This design was run with a modified .lib file in place of the original IHP SG13G2 PDK's. Gate delays, capacitances and power were changed (see the excerpt below), so these are not the results of the original IHP SG13G2. The PDK's .lef, .gds and wire RC files are unchanged.

[src/rtl/bus_map_pkg.sv]
// bus_map_pkg: address windows, FSM states and the address decoder
// shared by boot_bus_ctrl and its testbench.
package bus_map_pkg;

    localparam logic [31:0] DEF_BRAM_BASE      = 32'h0000_0000;
    localparam int unsigned DEF_BRAM_WORDS     = 512;
    localparam logic [31:0] DEF_IO_BASE        = 32'h8000_0000;
    localparam int unsigned DEF_IO_SPAN        = 256;
    localparam int unsigned DEF_TIMEOUT_CYCLES = 255;
    localparam logic [31:0] DEADBEEF           = 32'hDEAD_BEEF;

    typedef enum logic [1:0] {
        ST_IDLE,
        ST_BRAM_WAIT,
        ST_IO_WAIT,
        ST_RESP
    } state_e;

    typedef enum logic [1:0] {
        RGN_BRAM,
        RGN_IO,
        RGN_NONE
    } region_e;

    // Offsets wrap below a base, so one unsigned compare covers both ends.
    function automatic region_e decode(
        input logic [31:0] addr,
        input logic [31:0] bram_base,
        input logic [31:0] bram_bytes,
        input logic [31:0] io_base,
        input logic [31:0] io_span
    );
        logic [31:0] ob;
        logic [31:0] oi;
        ob = addr - bram_base;
        oi = addr - io_base;
        if (ob < bram_bytes) return RGN_BRAM;
        if (oi < io_span) return RGN_IO;
        return RGN_NONE;
    endfunction

endpackage

[src/rtl/boot_bus_ctrl_if.sv]
// boot_bus_ctrl_if: CPU-side valid/ready memory bus.
// master = CPU, slave = boot_bus_ctrl.
interface boot_bus_ctrl_if;

    logic        mem_valid;
    logic [31:0] mem_addr;
    logic [31:0] mem_wdata;
    logic [3:0]  mem_wstrb;
    logic        mem_ready;
    logic [31:0] mem_rdata;

    modport master (
        output mem_valid, mem_addr, mem_wdata, mem_wstrb,
        input  mem_ready, mem_rdata
    );

    modport slave (
        input  mem_valid, mem_addr, mem_wdata, mem_wstrb,
        output mem_ready, mem_rdata
    );

endinterface

[src/rtl/bus_watchdog.sv]
// bus_watchdog: cycle counter cleared by load_i, advanced by count_i;
// expire_o flags the cycle in which the LIMIT-th counted edge occurs.
module bus_watchdog #(
    parameter int unsigned LIMIT = 255
) (
    input  logic clk,
    input  logic resetn,
    input  logic load_i,
    input  logic count_i,
    output logic expire_o
);

    localparam int unsigned W = $clog2(LIMIT + 1);

    logic [W-1:0] cnt_q;

    assign expire_o = count_i && (cnt_q == W'(LIMIT - 1));

    // Count waited cycles; hold at the limit until reloaded.
    always_ff @(posedge clk) begin
        if (!resetn || load_i) begin
            cnt_q <= '0;
        end else if (count_i && !expire_o) begin
            cnt_q <= cnt_q + 1'b1;
        end
    end

endmodule

[src/rtl/boot_bus_ctrl.sv]
// boot_bus_ctrl: CPU bus front end for the boot BRAM and an IO window.
// Define BUS_TIMEOUT_EN to add the IO wait watchdog.
module boot_bus_ctrl
    import bus_map_pkg::*;
#(
    parameter logic [31:0] BRAM_BASE      = DEF_BRAM_BASE,
    parameter int unsigned BRAM_WORDS     = DEF_BRAM_WORDS,
    parameter logic [31:0] IO_BASE        = DEF_IO_BASE,
    parameter int unsigned IO_SPAN        = DEF_IO_SPAN
`ifdef BUS_TIMEOUT_EN
    , parameter int unsigned TIMEOUT_CYCLES = DEF_TIMEOUT_CYCLES
`endif
) (
    input  logic                  clk,
    input  logic                  resetn,
    boot_bus_ctrl_if.slave        bus,
    output logic                  bram_select,
    output logic [3:0]            bram_we,
    output logic                  bram_rd,
    output logic [11:0]           bram_addr,
    output logic [31:0]           bram_wdata,
    input  logic [31:0]           bram_rdata,
    output logic                  io_valid,
    output logic [7:0]            io_addr,
    output logic [3:0]            io_wstrb,
    output logic [31:0]           io_wdata,
    input  logic [31:0]           io_rdata,
    input  logic                  io_ready,
    output logic                  bus_err
);

    state_e      state_q;
    logic        wr_q;
    logic        rd_pend_q;
    logic        mem_ready_q;
    logic [31:0] mem_rdata_q;
    logic        bram_select_q;
    logic [3:0]  bram_we_q;
    logic        bram_rd_q;
    logic [11:0] bram_addr_q;
    logic [31:0] bram_wdata_q;
    logic        io_valid_q;
    logic [7:0]  io_addr_q;
    logic [3:0]  io_wstrb_q;
    logic [31:0] io_wdata_q;
    logic        bus_err_q;
    region_e     region_d;

    assign region_d = decode(bus.mem_addr, BRAM_BASE,
                             32'(BRAM_WORDS * 4), IO_BASE,
                             32'(IO_SPAN));

`ifdef BUS_TIMEOUT_EN
    logic wd_expire;

    bus_watchdog #(
        .LIMIT (TIMEOUT_CYCLES)
    ) u_watchdog (
        .clk      (clk),
        .resetn   (resetn),
        .load_i   (state_q == ST_IDLE),
        .count_i  (state_q == ST_IO_WAIT),
        .expire_o (wd_expire)
    );
`endif

    // Transaction FSM; every output comes straight from a register here.
    always_ff @(posedge clk) begin
        if (!resetn) begin
            state_q       <= ST_IDLE;
            wr_q          <= 1'b0;
            rd_pend_q     <= 1'b0;
            mem_ready_q   <= 1'b0;
            mem_rdata_q   <= '0;
            bram_select_q <= 1'b0;
            bram_we_q     <= '0;
            bram_rd_q     <= 1'b0;
            bram_addr_q   <= '0;
            bram_wdata_q  <= '0;
            io_valid_q    <= 1'b0;
            io_addr_q     <= '0;
            io_wstrb_q    <= '0;
            io_wdata_q    <= '0;
            bus_err_q     <= 1'b0;
        end else begin
            bram_select_q <= 1'b0;
            bram_we_q     <= '0;
            bram_rd_q     <= 1'b0;
            mem_ready_q   <= 1'b0;
            unique case (state_q)
                ST_IDLE: begin
                    if (bus.mem_valid) begin
                        wr_q      <= |bus.mem_wstrb;
                        rd_pend_q <= 1'b0;
                        unique case (region_d)
                            RGN_BRAM: begin
                                state_q       <= ST_BRAM_WAIT;
                                bram_select_q <= 1'b1;
                                bram_we_q     <= bus.mem_wstrb;
                                bram_rd_q     <= ~|bus.mem_wstrb;
                                bram_addr_q   <= bus.mem_addr[13:2]
                                                 - BRAM_BASE[13:2];
                                bram_wdata_q  <= bus.mem_wdata;
                            end
                            RGN_IO: begin
                                state_q    <= ST_IO_WAIT;
                                io_valid_q <= 1'b1;
                                io_addr_q  <= bus.mem_addr[7:0]
                                              - IO_BASE[7:0];
                                io_wstrb_q <= bus.mem_wstrb;
                                io_wdata_q <= bus.mem_wdata;
                            end
                            default: begin
                                state_q     <= ST_RESP;
                                mem_ready_q <= 1'b1;
                                mem_rdata_q <= '0;
                                bus_err_q   <= 1'b1;
                            end
                        endcase
                    end
                end
                ST_BRAM_WAIT: begin
                    // Reads spend one extra cycle for the BRAM output register.
                    if (!wr_q && !rd_pend_q) begin
                        rd_pend_q <= 1'b1;
                    end else begin
                        state_q     <= ST_RESP;
                        mem_ready_q <= 1'b1;
                        mem_rdata_q <= wr_q ? 32'h0 : bram_rdata;
                    end
                end
                ST_IO_WAIT: begin
                    if (io_ready) begin
                        state_q     <= ST_RESP;
                        io_valid_q  <= 1'b0;
                        mem_ready_q <= 1'b1;
                        mem_rdata_q <= wr_q ? 32'h0 : io_rdata;
                    end
`ifdef BUS_TIMEOUT_EN
                    else if (wd_expire) begin
                        state_q     <= ST_RESP;
                        io_valid_q  <= 1'b0;
                        mem_ready_q <= 1'b1;
                        mem_rdata_q <= DEADBEEF;
                        bus_err_q   <= 1'b1;
                    end
`endif
                end
                ST_RESP: begin
                    state_q <= ST_IDLE;
                end
                default: begin
                    state_q <= ST_IDLE;
                end
            endcase
        end
    end

    assign bus.mem_ready = mem_ready_q;
    assign bus.mem_rdata = mem_rdata_q;
    assign bram_select   = bram_select_q;
    assign bram_we       = bram_we_q;
    assign bram_rd       = bram_rd_q;
    assign bram_addr     = bram_addr_q;
    assign bram_wdata    = bram_wdata_q;
    assign io_valid      = io_valid_q;
    assign io_addr       = io_addr_q;
    assign io_wstrb      = io_wstrb_q;
    assign io_wdata      = io_wdata_q;
    assign bus_err       = bus_err_q;

endmodule

[src/flat_wrapper.sv]
// flat-port wrapper written by rule: the top's interface ports become plain ports
module boot_bus_ctrl_flat import bus_map_pkg::*;
#(
    parameter logic [31:0] BRAM_BASE      = DEF_BRAM_BASE,
    parameter int unsigned BRAM_WORDS     = DEF_BRAM_WORDS,
    parameter logic [31:0] IO_BASE        = DEF_IO_BASE,
    parameter int unsigned IO_SPAN        = DEF_IO_SPAN

)
  (clk, resetn, bram_select, bram_we, bram_rd, bram_addr, bram_wdata, bram_rdata, io_valid, io_addr, io_wstrb, io_wdata, io_rdata, io_ready, bus_err, bus_mem_valid, bus_mem_addr, bus_mem_wdata, bus_mem_wstrb, bus_mem_ready, bus_mem_rdata);
  boot_bus_ctrl_if bus_i ();
  input  logic clk;
  input  logic resetn;
  output logic bram_select;
  output logic [3:0] bram_we;
  output logic bram_rd;
  output logic [11:0] bram_addr;
  output logic [31:0] bram_wdata;
  input  logic [31:0] bram_rdata;
  output logic io_valid;
  output logic [7:0] io_addr;
  output logic [3:0] io_wstrb;
  output logic [31:0] io_wdata;
  input  logic [31:0] io_rdata;
  input  logic io_ready;
  output logic bus_err;
  input wire logic [$bits(bus_i.mem_valid)-1:0] bus_mem_valid;
  input wire logic [$bits(bus_i.mem_addr)-1:0] bus_mem_addr;
  input wire logic [$bits(bus_i.mem_wdata)-1:0] bus_mem_wdata;
  input wire logic [$bits(bus_i.mem_wstrb)-1:0] bus_mem_wstrb;
  output wire logic [$bits(bus_i.mem_ready)-1:0] bus_mem_ready;
  output wire logic [$bits(bus_i.mem_rdata)-1:0] bus_mem_rdata;
  assign bus_i.mem_valid = bus_mem_valid;
  assign bus_i.mem_addr = bus_mem_addr;
  assign bus_i.mem_wdata = bus_mem_wdata;
  assign bus_i.mem_wstrb = bus_mem_wstrb;
  assign bus_mem_ready = bus_i.mem_ready;
  assign bus_mem_rdata = bus_i.mem_rdata;
  boot_bus_ctrl #(.BRAM_BASE(BRAM_BASE), .BRAM_WORDS(BRAM_WORDS), .IO_BASE(IO_BASE), .IO_SPAN(IO_SPAN)) u_core (.clk(clk), .resetn(resetn), .bus(bus_i), .bram_select(bram_select), .bram_we(bram_we), .bram_rd(bram_rd), .bram_addr(bram_addr), .bram_wdata(bram_wdata), .bram_rdata(bram_rdata), .io_valid(io_valid), .io_addr(io_addr), .io_wstrb(io_wstrb), .io_wdata(io_wdata), .io_rdata(io_rdata), .io_ready(io_ready), .bus_err(bus_err));
endmodule
[config.mk]
export PLATFORM = ihp-sg13g2
export DESIGN_NAME = boot_bus_ctrl_flat
export DESIGN_NICKNAME = d
export VERILOG_FILES = /design/src/rtl/bus_map_pkg.sv /design/src/rtl/boot_bus_ctrl_if.sv /design/src/rtl/bus_watchdog.sv /design/src/rtl/boot_bus_ctrl.sv /design/src/flat_wrapper.sv
export SDC_FILE = /design/constraint.sdc
export NUM_CORES = 1
export LEC_CHECK = 0
export ABC_AREA = 1
export CORE_MARGIN = 20
export CORE_UTILIZATION = 30
export CTS_CLUSTER_DIAMETER = 80
export DETAILED_ROUTE_END_ITERATION = 10
export DONT_BUFFER_PORTS = 1
export LIB_FILES = /design/modified/sg13g2_stdcell_typ_1p20V_25C.lib
export SLEW_MARGIN = 20
export SYNTH_ARGS = -nofsm -noshare
export SYNTH_HDL_FRONTEND = slang
export SYNTH_SLANG_ARGS = --single-unit
[constraint.sdc]
create_clock -name clk -period 1.45 [get_ports clk]
set_input_delay 0.29 -clock clk [delete_from_list [all_inputs] [get_ports clk]]
set_output_delay 0.29 -clock clk [all_outputs]
set_load 0.005 [all_outputs]
[ihp-sg13g2_excerpts/config.mk]
# Excerpt of ihp-sg13g2/config.mk
# A value set with ?= is a default, which the design's own settings replace.
export DONT_USE_CELLS += \
sg13g2_lgcp_1 \
sg13g2_sighold \
sg13g2_slgcp_1 \
sg13g2_dfrbp_2
export IO_PLACER_V ?= Metal2
export IO_PLACER_H ?= Metal3
export MIN_ROUTING_LAYER    ?= Metal2
export MAX_ROUTING_LAYER    ?= Metal5
[ihp-sg13g2_excerpts/tech.lef]
# Excerpt of ihp-sg13g2/lef/sg13g2_tech.lef
LAYER Metal2
  TYPE ROUTING ;
  DIRECTION VERTICAL ;
  PITCH 0.48 ;
  WIDTH 0.20 ;
END Metal2
LAYER Metal3
  TYPE ROUTING ;
  DIRECTION HORIZONTAL ;
  PITCH 0.42 ;
  WIDTH 0.20 ;
END Metal3
LAYER Metal4
  TYPE ROUTING ;
  DIRECTION VERTICAL ;
  PITCH 0.48 ;
  WIDTH 0.20 ;
END Metal4
LAYER Metal5
  TYPE ROUTING ;
  DIRECTION HORIZONTAL ;
  PITCH 0.42 ;
  WIDTH 0.20 ;
END Metal5
# Excerpt of ihp-sg13g2/lef/sg13g2_stdcell.lef
SITE CoreSite
  CLASS CORE ;
  SIZE 0.48 BY 3.78 ;
END CoreSite
[ihp-sg13g2_excerpts/setRC.tcl]
# Excerpt of ihp-sg13g2/setRC.tcl
# kohm/um and pF/um, for estimates until the routed wires are extracted.
set_layer_rc -layer Metal2 -resistance 2.53519E-03 -capacitance 1.69121E-04
set_layer_rc -layer Metal3 -resistance 1.54329E-03 -capacitance 1.82832E-04
set_layer_rc -layer Metal4 -resistance 6.31424E-04 -capacitance 1.66454E-04
set_layer_rc -layer Metal5 -resistance 6.84051E-04 -capacitance 8.57431E-05
set_wire_rc -signal -resistance 2.07259E-03 -capacitance 1.73072E-04
set_wire_rc -clock -resistance 2.48603E-03 -capacitance 1.44812E-04
[ihp-sg13g2_excerpts/modified/cells.lib]
/* modified .lib (not the original values) */
/* An excerpt, not the whole library; the values are the modified ones that the flow read. Cells:
   for some kinds of gate, the type with the most total area after synthesis (run 1). It also covers
   part of the worst setup path after synthesis (run 1). Some of that path's arcs have their delay
   table, with only the index points near the path's slews and loads. Of an arc's conditions, only
   those that set its delay on the path are kept. The other tables are samples, cut to their first
   index points. Everything else is left out. */
/* /design/modified/sg13g2_stdcell_typ_1p20V_25C.lib (modified) */
library (sg13g2_stdcell_typ_1p20V_25C) {
  delay_model : table_lookup;
  capacitive_load_unit (1,pf);
  leakage_power_unit : "1pW";
  time_unit : "1ns";
  voltage_unit : "1V";
  input_threshold_pct_fall : 50;
  input_threshold_pct_rise : 50;
  nom_voltage : 1.2;
  output_threshold_pct_fall : 50;
  output_threshold_pct_rise : 50;
  slew_lower_threshold_pct_fall : 20;
  slew_lower_threshold_pct_rise : 20;
  slew_upper_threshold_pct_fall : 80;
  slew_upper_threshold_pct_rise : 80;
  power_lut_template (POWER_7x7ds1) {
    variable_1 : input_transition_time;
    variable_2 : total_output_net_capacitance;
  }
  lu_table_template (TIMING_DELAY_7x7ds1) {
    variable_1 : input_net_transition;
    variable_2 : total_output_net_capacitance;
  }
  power_lut_template (passive_POWER_7x1ds1) {
    variable_1 : input_transition_time;
  }
  cell (sg13g2_a21oi_1) {
    area : 9.072;
    cell_leakage_power : 100.74;
    pin (Y) {
      direction : "output";
      function : "!((A1*A2)+B1)";
      internal_power () {
        related_pin : "B1";
        rise_power (POWER_7x7ds1) {
          index_1 ("0.0186, 0.0966, 0.174");
          index_2 ("0.001, 0.0234");
          values ( \
            "0.00156539, 0.00187772", \
            "0.0015239, 0.00170401", \
            "0.0016314, 0.00165057" \
          );
        }
      }
    }
    pin (A1) {
      direction : "input";
      capacitance : 0.00283308;
    }
    pin (A2) {
      direction : "input";
      capacitance : 0.00286652;
    }
    pin (B1) {
      direction : "input";
      capacitance : 0.00270559;
    }
  }
  cell (sg13g2_a21oi_2) {
    area : 14.5152;
    pin (Y) {
      direction : "output";
      function : "!((A1*A2)+B1)";
      timing () {
        related_pin : "B1";
        timing_sense : negative_unate;
        timing_type : combinational;
        when : "(A1 * !A2)";
        cell_rise (TIMING_DELAY_7x7ds1) {
          index_1 ("0.0186, 0.0966, 0.174");
          index_2 ("0.001, 0.0468");
          values ( \
            "0.0301494, 0.132899", \
            "0.0495407, 0.159326", \
            "0.0608767, 0.184751" \
          );
        }
      }
    }
    pin (A1) {
      direction : "input";
      capacitance : 0.00546426;
    }
    pin (A2) {
      direction : "input";
      capacitance : 0.00571546;
    }
    pin (B1) {
      direction : "input";
      capacitance : 0.0053017;
    }
  }
  cell (sg13g2_and3_1) {
    area : 12.7008;
    cell_leakage_power : 143.729;
    pin (X) {
      direction : "output";
      function : "(A*B*C)";
      timing () {
        related_pin : "A";
        timing_sense : positive_unate;
        timing_type : combinational;
        cell_rise (TIMING_DELAY_7x7ds1) {
          index_1 ("0.0186, 0.0966, 0.174");
          index_2 ("0.001, 0.0234, 0.039");
          values ( \
            "0.100688, 0.185369, 0.234608", \
            "0.136304, 0.221556, 0.271117", \
            "0.162231, 0.249202, 0.298788" \
          );
        }
      }
    }
    pin (A) {
      direction : "input";
      capacitance : 0.00281465;
    }
    pin (B) {
      direction : "input";
      capacitance : 0.002791;
    }
    pin (C) {
      direction : "input";
      capacitance : 0.00279995;
    }
  }
  cell (sg13g2_buf_16) {
    area : 45.36;
    pin (X) {
      direction : "output";
      function : "A";
      timing () {
        related_pin : "A";
        timing_sense : positive_unate;
        timing_type : combinational;
        cell_rise (TIMING_DELAY_7x7ds1) {
          index_1 ("0.0186, 0.0966");
          index_2 ("0.001, 0.3744");
          values ( \
            "0.0397384, 0.0922588", \
            "0.0664631, 0.119831" \
          );
        }
      }
    }
    pin (A) {
      direction : "input";
      capacitance : 0.0143219;
    }
  }
  cell (sg13g2_buf_8) {
    area : 23.5872;
    cell_leakage_power : 699.617;
    pin (X) {
      direction : "output";
      function : "A";
    }
    pin (A) {
      direction : "input";
      capacitance : 0.00719526;
    }
  }
  cell (sg13g2_dfrbpq_1) {
    area : 48.9888;
    cell_leakage_power : 561.568;
    pin (Q) {
      direction : "output";
      function : "IQ";
      timing () {
        related_pin : "CLK";
        timing_sense : non_unate;
        timing_type : rising_edge;
        cell_rise (TIMING_DELAY_7x7ds1) {
          index_1 ("0.0186, 0.0966, 0.174");
          index_2 ("0.001, 0.0234, 0.039");
          values ( \
            "0.207895, 0.294669, 0.35228", \
            "0.257864, 0.345404, 0.403168", \
            "0.292004, 0.379383, 0.437132" \
          );
        }
      }
    }
    pin (CLK) {
      direction : "input";
      capacitance : 0.00296356;
      internal_power () {
        rise_power (passive_POWER_7x1ds1) {
          index_1 ("0.0186, 0.0966");
          values ( \
            "0.0100526, 0.00970106" \
          );
        }
      }
    }
    pin (D) {
      direction : "input";
      capacitance : 0.00151899;
    }
    pin (RESET_B) {
      direction : "input";
      capacitance : 0.00544273;
    }
    ff (IQ,IQN) {
      clear : "RESET_B'";
      clocked_on : "CLK";
      next_state : "D";
    }
  }
  cell (sg13g2_inv_1) {
    area : 5.4432;
    cell_leakage_power : 77.4939;
    pin (Y) {
      direction : "output";
      function : "!(A)";
      timing () {
        related_pin : "A";
        timing_sense : negative_unate;
        timing_type : combinational;
        cell_rise (TIMING_DELAY_7x7ds1) {
          index_1 ("0.0186, 0.0966");
          index_2 ("0.001, 0.0234");
          values ( \
            "0.0252946, 0.104423", \
            "0.0489951, 0.156676" \
          );
        }
      }
    }
    pin (A) {
      direction : "input";
      capacitance : 0.00312552;
    }
  }
  cell (sg13g2_nand2_1) {
    area : 7.2576;
    cell_leakage_power : 121.056;
    pin (Y) {
      direction : "output";
      function : "!(A*B)";
      timing () {
        related_pin : "B";
        timing_sense : negative_unate;
        timing_type : combinational;
        cell_fall (TIMING_DELAY_7x7ds1) {
          index_1 ("0.0186, 0.0966, 0.174");
          index_2 ("0.001, 0.0234, 0.039");
          values ( \
            "0.0315548, 0.115358, 0.172673", \
            "0.053725, 0.148554, 0.206575", \
            "0.0665741, 0.176723, 0.237602" \
          );
        }
      }
    }
    pin (A) {
      direction : "input";
      capacitance : 0.00259734;
    }
    pin (B) {
      direction : "input";
      capacitance : 0.00268031;
    }
  }
  cell (sg13g2_nor2_2) {
    area : 10.8864;
    cell_leakage_power : 154.251;
    pin (Y) {
      direction : "output";
      function : "!(A+B)";
      timing () {
        related_pin : "B";
        timing_sense : negative_unate;
        timing_type : combinational;
        cell_rise (TIMING_DELAY_7x7ds1) {
          index_1 ("0.0186, 0.0966");
          index_2 ("0.001, 0.0234");
          values ( \
            "0.03572, 0.114215", \
            "0.0593226, 0.153228" \
          );
        }
      }
    }
    pin (A) {
      direction : "input";
      capacitance : 0.00458462;
    }
    pin (B) {
      direction : "input";
      capacitance : 0.00442741;
    }
  }
  cell (sg13g2_o21ai_1) {
    area : 9.072;
    cell_leakage_power : 127.906;
    pin (Y) {
      direction : "output";
      function : "!((A1+A2)*B1)";
      timing () {
        related_pin : "A2";
        timing_sense : negative_unate;
        timing_type : combinational;
        cell_fall (TIMING_DELAY_7x7ds1) {
          index_1 ("0.0186, 0.0966, 0.174");
          index_2 ("0.001, 0.0234, 0.039");
          values ( \
            "0.0342105, 0.116296, 0.172138", \
            "0.0544321, 0.146805, 0.203369", \
            "0.065486, 0.171957, 0.231202" \
          );
        }
      }
      internal_power () {
        related_pin : "B1";
        rise_power (POWER_7x7ds1) {
          index_1 ("0.0186, 0.0966");
          index_2 ("0.001, 0.0234");
          values ( \
            "0.0012083, 0.00157471", \
            "0.00109887, 0.00140631" \
          );
        }
      }
    }
    pin (A1) {
      direction : "input";
      capacitance : 0.0032704;
    }
    pin (A2) {
      direction : "input";
      capacitance : 0.00324038;
    }
    pin (B1) {
      direction : "input";
      capacitance : 0.00311334;
    }
  }
  cell (sg13g2_or2_1) {
    area : 9.072;
    pin (X) {
      direction : "output";
      function : "(A+B)";
      timing () {
        related_pin : "A";
        timing_sense : positive_unate;
        timing_type : combinational;
        cell_fall (TIMING_DELAY_7x7ds1) {
          index_1 ("0.0186, 0.0966");
          index_2 ("0.001, 0.0234, 0.039");
          values ( \
            "0.0658371, 0.111737, 0.137317", \
            "0.0866825, 0.133166, 0.158769" \
          );
        }
      }
    }
    pin (A) {
      direction : "input";
      capacitance : 0.00241938;
    }
    pin (B) {
      direction : "input";
      capacitance : 0.00225118;
    }
  }
  cell (sg13g2_or4_1) {
    area : 14.5152;
    cell_leakage_power : 100.528;
    pin (X) {
      direction : "output";
      function : "(A+B+C+D)";
    }
    pin (A) {
      direction : "input";
      capacitance : 0.00253609;
    }
    pin (B) {
      direction : "input";
      capacitance : 0.00244721;
    }
    pin (C) {
      direction : "input";
      capacitance : 0.0024151;
    }
    pin (D) {
      direction : "input";
      capacitance : 0.00233464;
    }
  }
  cell (sg13g2_tiehi) {
    area : 7.2576;
    cell_leakage_power : 49.3562;
    pin (L_HI) {
      direction : "output";
      function : "1";
    }
  }
}
Results with the modified .lib:
# After elaboration in Yosys (flattened, before gate mapping)
# Index checks and enable logic that the tools add are counted.
# W data, S select, Z words.
# word_totals
regBits	133
out_inout_bits	129
elab_cells	82
# op_classes
add_sub_neg	1
magnitude_cmp	2
eq_ne	10
n_mux	32
bitwise	1
n_reduce_logical	21
# ops
cell	n
$mux W32	6
$pmux W32 S3	1
$lt A32 B12 Y1 const B	1
$lt A32 B9 Y1 const B	1
$sub A32 B32 Y32 const B	1
$reduce_and A3 Y1	6
$mux W2	7
$mux W1	13
$ne A2 B2 Y1 const B	4
$pmux W2 S4	1
$reduce_and A4 Y1	2
$reduce_and A5 Y1	1
$eq A2 B1 Y1 const B	2
$eq A2 B2 Y1 const B	2
$logic_not A2 Y1	2
$ne A2 B1 Y1 const B	2
$pmux W1 S2	2
$pmux W2 S2	1
$reduce_bool A2 Y1	2
$reduce_or A4 Y1	1
$logic_not A1 Y1	3
$pmux W1 S3	1
$reduce_bool A3 Y1	1
$reduce_and A2 Y1	1
3 further kinds	3

# Logic depth before layout (Yosys ltp)
# Gate-level depths: netlist (run 1).
# logic_depth
word_depth	11
depth_mapped	11
depth_no_buf	9

# Worst setup path after synthesis (run 1)
# No wires, ideal clock.
# synth_timing
path_type	input-to-reg
start	input port bus_mem_addr[28]
end	register u_core.io_wdata_q[0], in the netlist u_core.io_wdata[0]
setup_ps	157
t_arrival_ps	954
slack_ps	338
cell_stages	11
cell_sequence	nor2_2 nand2_1 or2_1 nor2_2 nand2_2 nor2_2 buf_8 buf_16 buf_16 o21ai_1 a21oi_2
# synth_between
elab_chain_len	8
# synth_rtl
item	line	rtl
start, declared	flat_wrapper.sv:28	input wire logic [$bits(bus_i.mem_addr)-1:0] bus_mem_addr;
$sub A32 B32 Y32	bus_map_pkg.sv:36	oi = addr - io_base;
$lt A32 B9 Y1	bus_map_pkg.sv:38	if (oi < io_span) return RGN_IO;
$mux W1 (2 in series)	bus_map_pkg.sv:38	
$mux W2	bus_map_pkg.sv:39	return RGN_NONE;
$mux W2 *	bus_map_pkg.sv:38	
$eq A2 B1 Y1 *	boot_bus_ctrl.sv:95	unique case (region_d)
$reduce_and A3 Y1 (no line) *	--	
end signal, assigned	boot_bus_ctrl.sv:111	io_wdata_q <= bus.mem_wdata;
end, declared	boot_bus_ctrl.sv:45	logic [31:0] io_wdata_q;
# Mark *: on every way between the ends. The rest lies on a longest branch, timed or not. The select of a mux whose other input is x is not followed.
# A chain may end at the register's enable or synchronous reset.

# Worst setup path after layout (run 1)
# layout_timing
start	register u_core.state_q[0]
end	register u_core.bram_wdata_q[26], in the netlist u_core.bram_wdata[26]
# layout_between
elab_chain_len	2
# layout_rtl
item	line	rtl
start, declared	boot_bus_ctrl.sv:32	state_e state_q;
start signal, assigned	boot_bus_ctrl.sv:70	state_q <= ST_IDLE;
start signal, assigned	boot_bus_ctrl.sv:97	state_q <= ST_BRAM_WAIT;
start signal, assigned	boot_bus_ctrl.sv:106	state_q <= ST_IO_WAIT;
$logic_not A2 Y1	boot_bus_ctrl.sv:90	unique case (state_q)
$reduce_and A3 Y1 (no line)	--	
end signal, assigned	boot_bus_ctrl.sv:103	bram_wdata_q <= bus.mem_wdata;
end, declared	boot_bus_ctrl.sv:41	logic [31:0] bram_wdata_q;
# No other way between the ends.

# Cells and area after synthesis (run 1), for the excerpt's cell types
# synth_cells_by_type
lib_cell	n	area_um2
dfrbpq_1	133	6515.5
o21ai_1	117	1061.4
a21oi_1	114	1034.2
nand2_1	74	537.1
inv_1	88	479.0
buf_8	13	306.6
a21oi_2	9	130.6
nor2_2	12	130.6
buf_16	2	90.7
and3_1	3	38.1
or4_1	1	14.5
or2_1	1	9.1
tiehi	1	7.3
other types (15)	97	950.7
total	665	11305.5

# Slew, load and delay along the worst setup path after synthesis (run 1)
# No wires, ideal clock.
# synth_path_start
path_type	input-to-reg
port_arrival_ns	0.2900
# synth_path_arcs
lib_cell	arc	edges	input_transition_ns	fanout	output_load_pF	cell_delay_ns
nor2_2	A to Y	fall to rise	0.0000	1	0.0028	0.0449
nand2_1	B to Y	rise to fall	0.0314	1	0.0024	0.0406
or2_1	A to X	fall to fall	0.0261	1	0.0043	0.0746
nor2_2	B to Y	fall to rise	0.0226	5	0.0188	0.1000
nand2_2	B to Y	rise to fall	0.1113	3	0.0149	0.0856
nor2_2	B to Y	fall to rise	0.0579	1	0.0073	0.0719
buf_8	A to X	rise to rise	0.0630	4	0.0365	0.0649
buf_16	A to X	rise to rise	0.0237	10	0.0609	0.0499
buf_16	A to X	rise to rise	0.0208	10	0.0321	0.0449
o21ai_1	A2 to Y	rise to fall	0.0157	1	0.0052	0.0487
a21oi_2	B1 to Y	fall to rise	0.0470	1	0.0015	0.0384
# synth_path_end
t_arrival_ns	0.9544
required_ns	1.2927
slack_ns	0.3383

Results with the modified .lib:
==> run metrics, run 1 <==
Critical Path Fanout Max=8; Vias/cell=between 5 and 6; final design utilization=37.1%; 1st-pass router iterations=4; DP Worst Slack=0.0266 ns; RSZ-0062 raised after global routing=false; FP Rows=50; max_cap viols=0; vias post-DR=4,704; post-CTS sizing=0; final antenna diode count=0; hold_buf cts=0; combinational group share of total power=about 5.2%; Metal3 wire length=13,700 um; worst vdd ir=about 12 mV; Flop pwr share=49.0%; status=complete, but fails checks; Synth Instances=665; DR DRC count=0; LEAKAGE=roughly 1300 nW; post-CTS setup buffers=0; min-delay worst type=in2reg; max-fanout violation count=1; Placeable Area=~0.037 mm^2; ratio of cells with drive above 1 in the final layout=between 10% and 20%; GRT Residual Overflow=0; initial DRC count=223; Metal4 WL=145 um; final WL=27,200 um; violated checks=max-fanout violations; Period minus WS final=between 1 and 1.5 ns; Syn Std Cell Area=~0.011 mm^2; Critical Path RT=1.52 ns; htree depth=5; clock latency on the worst-skew pair=0.23 ns; YS warnings=1; synthesized flop and latch total=133; startpoint types=flip-flop; starting density of the core=30.8%; Final Skew=0.00252 ns; Die W=between 200 and 250 um; setup violators final=0; Worst-path clk slew=0.02 ns; CTS tree=built; GP Congestion=~0.6; cell-internal power=7.92 mW; sw frac=18.0%; # clock sinks=between 100 and 150; Clk network pwr share=45.8%; setup TNS=0 ns; Max Transition Viols Final=0; Worst-Margin Slew=0.209 ns; Crit. End Element=flip-flop; I/O Buffers=0; period utilization=91.2%; synth unique cells=28; vias in the first global route=about 4,900; CTS Buffer Depth=3; die height=234 um; sequential area share after synthesis=57.6%; Metal2 WL=between 10,000 and 15,000 um; GRT Overall Usage=6.49%; Die ar.=approximately 0.055 mm^2; DRT antenna net count=0; clk root buf=buf_8; first-pass GRT wire length=38,600 um; class of the most critical setup path=reg2reg; Net Switching=approximately 1.7 mW; initial antenna violation count=0; fmax=756 MHz; Area growth syn-to-layout=20.4%; CTS buffer count=49; pin count of the biggest net entering global routing=92; pwr dens=710 mW/mm^2; worst relative slew slack=91.7%; Nets=1,002; final hold vios=0; # Taps=0; hpwl dp=22,000 um; total I/O pin count=265; WL/cell=31.3 um; WHS=0.146 ns; Critical Path AT=1.39 ns; Mapped Avg Cell Area=17.0 um^2; setup ws final=about 0.13 ns
[power by group through the flow]
| stage | Sequential [mW] | Combinational [mW] | Clock (mW) |
|---|---|---|---|
| 6_report | 4.74 | 0.500 | 4.43 |
| 3_5_place_dp | 4.76 | 0.495 | 0 |
| 4_1_cts | 4.74 | 0.498 | 4.51 |
| 3_3_place_gp | 4.76 | 0.487 | 0 |
| 2_1_floorplan | 4.73 | 0.427 | 0 |
| 5_1_grt | 4.74 | 0.575 | 4.70 |
[metal layers]
metal	global-route usage [%]	share of wire, %	up-vias
Metal4	0	0.53	2
Metal5	0	0.015	-
Metal2	14.6	49	2108
Metal1	-	-	2551
Metal3	11.6	50	43
[layout make-up]
type	count	area [um^2]
sequential	133	6520
tie	133	965
timing repair buffer	66	513
inverter	91	515
clock inverter	5	27.2
multi-input combinational	392	3570
clock buffer	49	1500
fill	2325	23000
[critical path: stages, from the launching register on]
cell      delay, ns
dfrbpq_1       0.26
nor2_2         0.12
inv_2          0.05
nor2_2         0.12
nand3_1        0.10
buf_2          0.07
buf_2          0.09
inv_8          0.05
buf_1          0.07
buf_1          0.10
o21ai_1        0.07
a21oi_1        0.06
[cells in the final DEF (no fill, tap or decap), types with 6 or more instances in the layout]
cell type / netlist / routed
o21ai_1: 117 / 117
inv_1: 88 / 93
a21oi_1: 114 / 114
buf_16: 2 / 16
nor2_1: 8 / 8
nor3_1: 6 / 6
nand2_1: 74 / 74
nand2_2: 32 / 32
nor2_2: 12 / 12
tiehi: 1 / 133
buf_2: 5 / 19
dfrbpq_1: 133 / 133
buf_8: 13 / 33
a21oi_2: 9 / 9
buf_1: 21 / 47
nand3_1: 6 / 6
[sequential cells by signal, indices dropped and copies added, names as in the netlist]
name	flops
u_core.bram_addr	12
u_core.bram_rd	1
u_core.bram_select	1
u_core.bram_wdata	32
u_core.bram_we	4
u_core.bus.mem_rdata	32
u_core.bus.mem_ready	1
u_core.bus_err	1
u_core.io_addr	8
u_core.io_valid	1
u_core.io_wdata	32
u_core.io_wstrb	4
u_core.rd_pend_q	1
u_core.state_q	2
u_core.wr_q	1
[logic make-up after synthesis]
group,synth area share [%]
other,0.0642
AND/OR/NAND/NOR,11.6
flip-flops,57.6
AO/OA/AOI/OAI,20.0
buffers and inverters,10.7
[path summary, 6_finish.rpt]
check	from	to	slack (ns)	cells past startpoint
max	u_core.state_q[0]$_SDFFE_PN0P_	u_core.bram_wdata[26]$_SDFFE_PN0P_	0.13	11
min	io_ready	u_core.io_valid$_SDFFE_PN0P_	0.15	1
max reg2reg	u_core.state_q[0]$_SDFFE_PN0P_	u_core.bram_wdata[26]$_SDFFE_PN0P_	0.13	11
min reg2reg	u_core.rd_pend_q$_SDFFE_PN0P_	u_core.rd_pend_q$_SDFFE_PN0P_	0.36	2
[cell usage after synthesis]
library cell / number / area (um^2)
inv_1: 88 / 479
a22oi_1: 2 / 21.7
nand2_2: 32 / 348
and3_1: 3 / 38.1
buf_8: 13 / 307
tiehi: 1 / 7.26
nor2_2: 12 / 131
o21ai_1: 117 / 1060
buf_16: 2 / 90.7
inv_4: 1 / 10.9
or2_1: 1 / 9.07
nor3_1: 6 / 54.4
nand3_1: 6 / 54.4
buf_1: 21 / 152
nand2_1: 74 / 537
dfrbpq_1: 133 / 6520
inv_8: 1 / 18.1
inv_2: 1 / 7.26
nor2b_2: 1 / 12.7
a21oi_2: 9 / 131
buf_4: 7 / 102
nand4_1: 3 / 32.7
a21oi_1: 114 / 1030
or4_1: 1 / 14.5
a221oi_1: 1 / 14.5
nor2_1: 8 / 58.1
buf_2: 5 / 45.4
nand2b_1: 2 / 18.1
[metrics by stage]
stage | cells | power (mW) | instance area (um^2)
CTS | 868 | 9.75 | 13600
global placement | 814 | 5.25 | 12100
global route | 869 | 10.0 | 13600
detailed placement | 814 | 5.26 | 12100
floorplan | 797 | 5.16 | 12300
finish | 869 | 9.66 | 13600
Note: power is estimated with default switching activity, not from simulation.
==> inputs of run 2 (changes only) <==
Clock period 1.45 ns to 1.4 ns, I/O delays scaled along.
Results with the modified .lib:
==> run 2 against run 1 <==
  * The flow still finishes with violations (max-fanout violations)
  * Count of clock-buffer cells in the layout did not move
  * Via count fell by 1.2%
  * Maximum frequency rose by 7.0%
  * Largest cell class unchanged
==> run metrics, run 2 (same netlist as run 1, synthesis figures left out) <==
Critical Path RT=1.47 ns (was 1.52 ns); initial DRC count=227 (was 223); FP Rows=50 (unchanged); clock latency on the worst-skew pair=0.23 ns (about the same); final hold vios=0 (unchanged); WL/cell=30.3 um (was 31.3 um); vias in the first global route=4,889 (was 4,883); worst relative slew slack=93.4% (was 91.7%); Worst-path clk slew=0.02 ns (about the same); Max Transition Viols Final=0 (unchanged); Crit. End Element=flip-flop (unchanged); CTS tree=built (unchanged); Sequential Area=0.00652 mm^2 (about the same); Placeable Area=0.0367 mm^2 (unchanged); hpwl dp=21,700 um (was 22,000 um); GRT Overall Usage=6.30% (was 6.49%); Critical Path AT=1.30 ns (was 1.39 ns); Nets=1,007 (was 1,002); pwr dens=732 mW/mm^2 (was 710 mW/mm^2); Critical Path Fanout Max=8 (unchanged); Worst-Margin Slew=0.164 ns (was 0.209 ns); Final Skew=0.00255 ns (was 0.00252 ns); pin count of the biggest net entering global routing=92 (unchanged); final antenna diode count=0 (unchanged); LEAKAGE=1310 nW (was 1320 nW); Metal2 WL=13,100 um (was 13,400 um); Vias/cell=5.32 (was 5.41); Metal3 wire length=13,100 um (was 13,700 um); CTS buffer count=49 (unchanged); status=complete, but fails checks (unchanged); first-pass GRT wire length=38,100 um (was 38,600 um); I/O Buffers=0 (unchanged); hold_buf cts=0 (unchanged); total I/O pin count=265 (unchanged); clk root buf=buf_8 (unchanged); period utilization=88.3% (was 91.2%); GRT Residual Overflow=0 (unchanged); starting density of the core=30.8% (unchanged); # clock sinks=133 (unchanged); die height=234 um (unchanged); vias post-DR=4,649 (was 4,704); setup TNS=0 ns (unchanged); class of the most critical setup path=reg2reg (unchanged); Die W=234 um (unchanged); ratio of cells with drive above 1 in the final layout=14.3% (was 14.4%); # Taps=0 (unchanged); fmax=809 MHz (was 756 MHz); initial antenna violation count=0 (unchanged); DRT antenna net count=0 (unchanged); most frequent cells in the layout=tiehi (133), dfrbpq_1 (132), o21ai_1 (117) (was dfrbpq_1 (133), tiehi (133), o21ai_1 (117)); most common cell after layout, fill and taps aside=tiehi; violated checks=max-fanout violations (unchanged); max_cap viols=0 (unchanged); min-delay worst type=in2reg (unchanged); GP Congestion=0.603 (was 0.610); Area growth syn-to-layout=20.7% (was 20.4%); htree depth=5 (unchanged); final WL=26,400 um (was 27,200 um); DR DRC count=0 (unchanged); Die ar.=0.0548 mm^2 (unchanged); startpoint types=flip-flop (unchanged); CTS Buffer Depth=3 (unchanged); Fill cells=2,333 (was 2,325); worst vdd ir=6.80 mV (was 12.2 mV); RSZ-0062 raised after global routing=false (unchanged); setup violators final=0 (unchanged); Period minus WS final=1.24 ns (was 1.32 ns); max-fanout violation count=1 (unchanged); 1st-pass router iterations=4 (unchanged); overall power=9.99 mW (was 9.66 mW); multi-input logic area=0.00357 mm^2 (unchanged); Metal4 WL=217 um (was 145 um)
-- run 2: routing by layer --
layer,part of all wire [%],vias to the layer above,track usage [%]
Metal5,0,-,0
Metal4,0.82,0,0
Metal3,49,37,11.1
Metal2,50,2049,14.4
Metal1,-,2563,-
-- run 2: power breakdown --
group          total (mW)  internal, mW  switching, mW
clock network        4.55          3.24           1.31
registers            4.91          4.84         0.0686
logic               0.531         0.140          0.391
-- run 2: path summary, 6_finish.rpt --
path | from | to | slack [ns] | depth (start not counted)
max | u_core.state_q[0]$_SDFFE_PN0P_ | u_core.bram_addr[4]$_SDFFE_PN0P_ | 0.16 | 10
min | io_ready | u_core.io_valid$_SDFFE_PN0P_ | 0.14 | 1
max reg2reg | u_core.state_q[0]$_SDFFE_PN0P_ | u_core.bram_addr[4]$_SDFFE_PN0P_ | 0.16 | 10
min reg2reg | u_core.rd_pend_q$_SDFFE_PN0P_ | u_core.rd_pend_q$_SDFFE_PN0P_ | 0.36 | 2
-- run 2: layout make-up --
type	count	share of cell area [%]
sequential	133	47.8
clock buffer	49	11.0
clock inverter	5	0.199
tie	133	7.07
timing repair buffer	71	4.01
inverter	91	3.78
multi-input combinational	392	26.2
-- run 2: repair_timing --
action / 4_1_cts / 5_1_grt
endpoints found under the setup margin: 0 / 11
resized for setup: 0 / 7
hold endpoints to repair: 0 / 0
setup buffers: 0 / 2
-- run 2: per-stage QoR --
step	hold slack, ns	instance area (um^2)	cells	worst slack (ns)	util, %
floorplan	0.337	12300	797	0.298	-
global placement	0.355	12100	818	0.0742	33.0
detailed placement	0.367	12100	818	0.0348	33.0
CTS	0.124	13600	872	0.0809	37.2
global route	0.121	13600	874	0.0174	37.2
finish	0.138	13600	874	0.164	37.2
-- run 2: worst max-delay path, stage by stage (launching register included) --
cell and delay [ns]:
dfrbpq_2 0.25, nor2_2 0.10, inv_2 0.05, nor2_2 0.12, nand3_1 0.10, buf_2 0.11, inv_8 0.05, buf_1 0.07
buf_1 0.10, o21ai_1 0.06, a21oi_1 0.05
==> inputs of run 3 (changes only) <==
Settings changed: CORE_UTILIZATION 30 to 62, PLACE_DENSITY set to 0.82.
Results with the modified .lib:
==> run 3 against run 2 <==
  * The flow still finishes with violations (max-fanout violations)
  * Die area down 44%
  * Clock power down 41%
  * Combinational power down 2%
  * Final area down 5.2%
  * Clock skew up 0.011 ns
  * Power down 19%
  * Register-to-register slack worse by 0.05 ns
  * Maximum frequency down 4.0%
  * Count of clock-buffer cells in the layout unchanged
  * Critical path type unchanged
  * Critical endpoint is now u_core.bram_wdata[18]$_SDFFE_PN0P_
  * Largest cell class unchanged
  * Largest power group unchanged
  * Highest routed layer is now Metal5
==> run metrics, run 3 (same netlist as run 1, synthesis figures left out) <==
Crit. End Element=flip-flop (unchanged); final std cells w/o fill=867 (was 874); CP delay by family, top=buffers and inverters (unchanged); initial antenna violation count=0 (unchanged); CTS Buffer Depth=3 (unchanged); Critical Path RT=1.50 ns (was 1.47 ns); Critical Path Fanout Max=8 (unchanged); Critical Path AT=1.39 ns (was 1.30 ns); htree depth=5 (unchanged); clock latency on the worst-skew pair=0.27 ns (was 0.23 ns); GRT Overall Usage=10.8% (was 6.30%); ratio of cells with drive above 1 in the final layout=13.7% (was 14.3%); first-pass GRT wire length=37,200 um (was 38,100 um); RSZ-0062 raised after global routing=false (unchanged); Max Transition Viols Final=0 (unchanged); 1st-pass router iterations=5 (was 4); Worst-path clk slew=0.03 ns (was 0.02 ns); Nets=1,000 (was 1,007); Die W=175 um (was 234 um); I/O Buffers=0 (unchanged); # Taps=0 (unchanged); pwr dens=626 mW/mm^2 (was 732 mW/mm^2); pin count of the biggest net entering global routing=92 (unchanged); top layer in use=Metal5 (was Metal4); overall power=8.10 mW (was 9.99 mW); critical-path cell list=nor2_2, inv_2, nor2_2, nand3_1, buf_1, inv_8, buf_1, buf_1, o21ai_1, a21oi_1 (was nor2_2, inv_2, nor2_2, nand3_1, buf_2, inv_8, buf_1, buf_1, o21ai_1, a21oi_1); final antenna diode count=0 (unchanged); clk root buf=buf_4 (was buf_8); Crit path top cell by count=buf_1; final WL=25,100 um (was 26,400 um); Vias/cell=5.78 (was 5.32); Metal2 WL=13,400 um (was 13,100 um); fmax=776 MHz (was 809 MHz); CTS tree=built (unchanged); # clock sinks=133 (unchanged); CP max stage cell=dfrbpq_1 (was dfrbpq_2); Period minus WS final=1.29 ns (was 1.24 ns); Placeable Area=0.0178 mm^2 (was 0.0367 mm^2); CP Buf/Inv Count=5 (unchanged); vias post-DR=5,007 (was 4,649); final hold vios=0 (unchanged); die height=175 um (was 234 um); Final Skew=0.0135 ns (was 0.00255 ns); vias in the first global route=4,965 (was 4,889); GP Congestion=0.587 (was 0.603); period utilization=92.0% (was 88.3%); startpoint types=flip-flop (unchanged); most frequent cells in the layout=dfrbpq_1 (133), tiehi (133), o21ai_1 (117) (was tiehi (133), dfrbpq_1 (132), o21ai_1 (117)); setup slack, reg-to-reg=0.11 ns (was 0.16 ns); max_cap viols=0 (unchanged); DRT antenna net count=0 (unchanged); class of the most critical setup path=reg2reg (unchanged); DR DRC count=0 (unchanged); dpl cells=813 (was 818); setup TNS=0 ns (unchanged); Metal4 WL=852 um (was 217 um); slowest stage delay, CP=0.27 ns (was 0.25 ns); setup violators final=0 (unchanged); max-fanout violation count=1 (unchanged); total I/O pin count=265 (unchanged); CTS buffer count=49 (unchanged); initial DRC count=307 (was 227); status=complete, but fails checks (unchanged); Die ar.=0.0306 mm^2 (was 0.0548 mm^2); hpwl dp=20,200 um (was 21,700 um); post-CTS setup buffers=0 (unchanged); worst relative slew slack=91.8% (was 93.4%); FP Rows=35 (was 50); min-delay worst type=in2reg (unchanged); violated checks=max-fanout violations (unchanged); Metal3 wire length=10,700 um (was 13,100 um); GRT Residual Overflow=0 (unchanged); Area growth syn-to-layout=14.5% (was 20.7%); Worst-Margin Slew=0.206 ns (was 0.164 ns); LEAKAGE=336 nW (was 1310 nW); worst vdd ir=13.4 mV (was 6.80 mV); WL/cell=28.9 um (was 30.3 um); starting density of the core=63.6% (was 30.8%)
[run 3: cell count changes in the layout (fill, tap and decap cells not counted)]
cell,previous run,this run
buf_1,53,52
buf_16,16,0
buf_2,18,12
buf_4,0,33
buf_8,33,16
dfrbpq_1,132,133
dfrbpq_2,1,0
nor2_1,8,7
nor2_2,12,13
[run 3: path summary, 6_finish.rpt]
kind                                                     start                                 end  cells past startpoint
worst max-delay path            u_core.state_q[0]$_SDFFE_PN0P_  u_core.bram_wdata[18]$_SDFFE_PN0P_                     10
worst min-delay path                                    resetn  u_core.bram_wdata[27]$_SDFFE_PN0P_                      2
worst max register to register  u_core.state_q[0]$_SDFFE_PN0P_  u_core.bram_wdata[18]$_SDFFE_PN0P_                     10
worst min register to register   u_core.rd_pend_q$_SDFFE_PN0P_       u_core.rd_pend_q$_SDFFE_PN0P_                      2
[run 3: per-layer routing]
layer | global-route usage, % | vias up
Metal4 | 0.0738 | 2
Metal2 | 28.5 | 2330
Metal1 | - | 2550
Metal5 | 0 | -
Metal3 | 16.1 | 125
[run 3: cell type report]
type | instances | area, um^2
repair buffers | 64 | 486
multi-input cells | 392 | 3570
clock inverters | 5 | 27.2
clock buffers | 49 | 856
fillers | 837 | 4840
inverters | 91 | 515
flip-flops and latches | 133 | 6520
tie cells | 133 | 965
[run 3: repair_timing]
item,CTS,global route
endpoints found under the setup margin,0,9
gates resized for setup,0,1
hold buffers,0,0
[run 3: power breakdown]
| group | internal, mW | total, mW | switching [mW] |
|---|---|---|---|
| sequential | 4.83 | 4.89 | 0.0625 |
| clock | 1.63 | 2.69 | 1.07 |
| combinational | 0.133 | 0.519 | 0.386 |
[run 3: worst register-to-register path: cells and delay by family, from the launching register on]
kind	cells	stage delay (ns)
flip-flops	1	0.27
AO/OA/AOI/OAI	2	0.15
AND/OR/NAND/NOR	3	0.33
buffers and inverters	5	0.38
[run 3: metrics by stage]
step	setup slack, ns	hold slack, ns	instance area [um^2]	utilization (%)
floorplan	0.298	0.337	12300	-
global placement	0.152	0.350	12100	67.8
detailed placement	0.103	0.357	12100	67.8
CTS	0.108	0.0876	12900	72.8
global route	0.0570	0.0831	12900	72.8
finish	0.112	0.102	12900	72.8
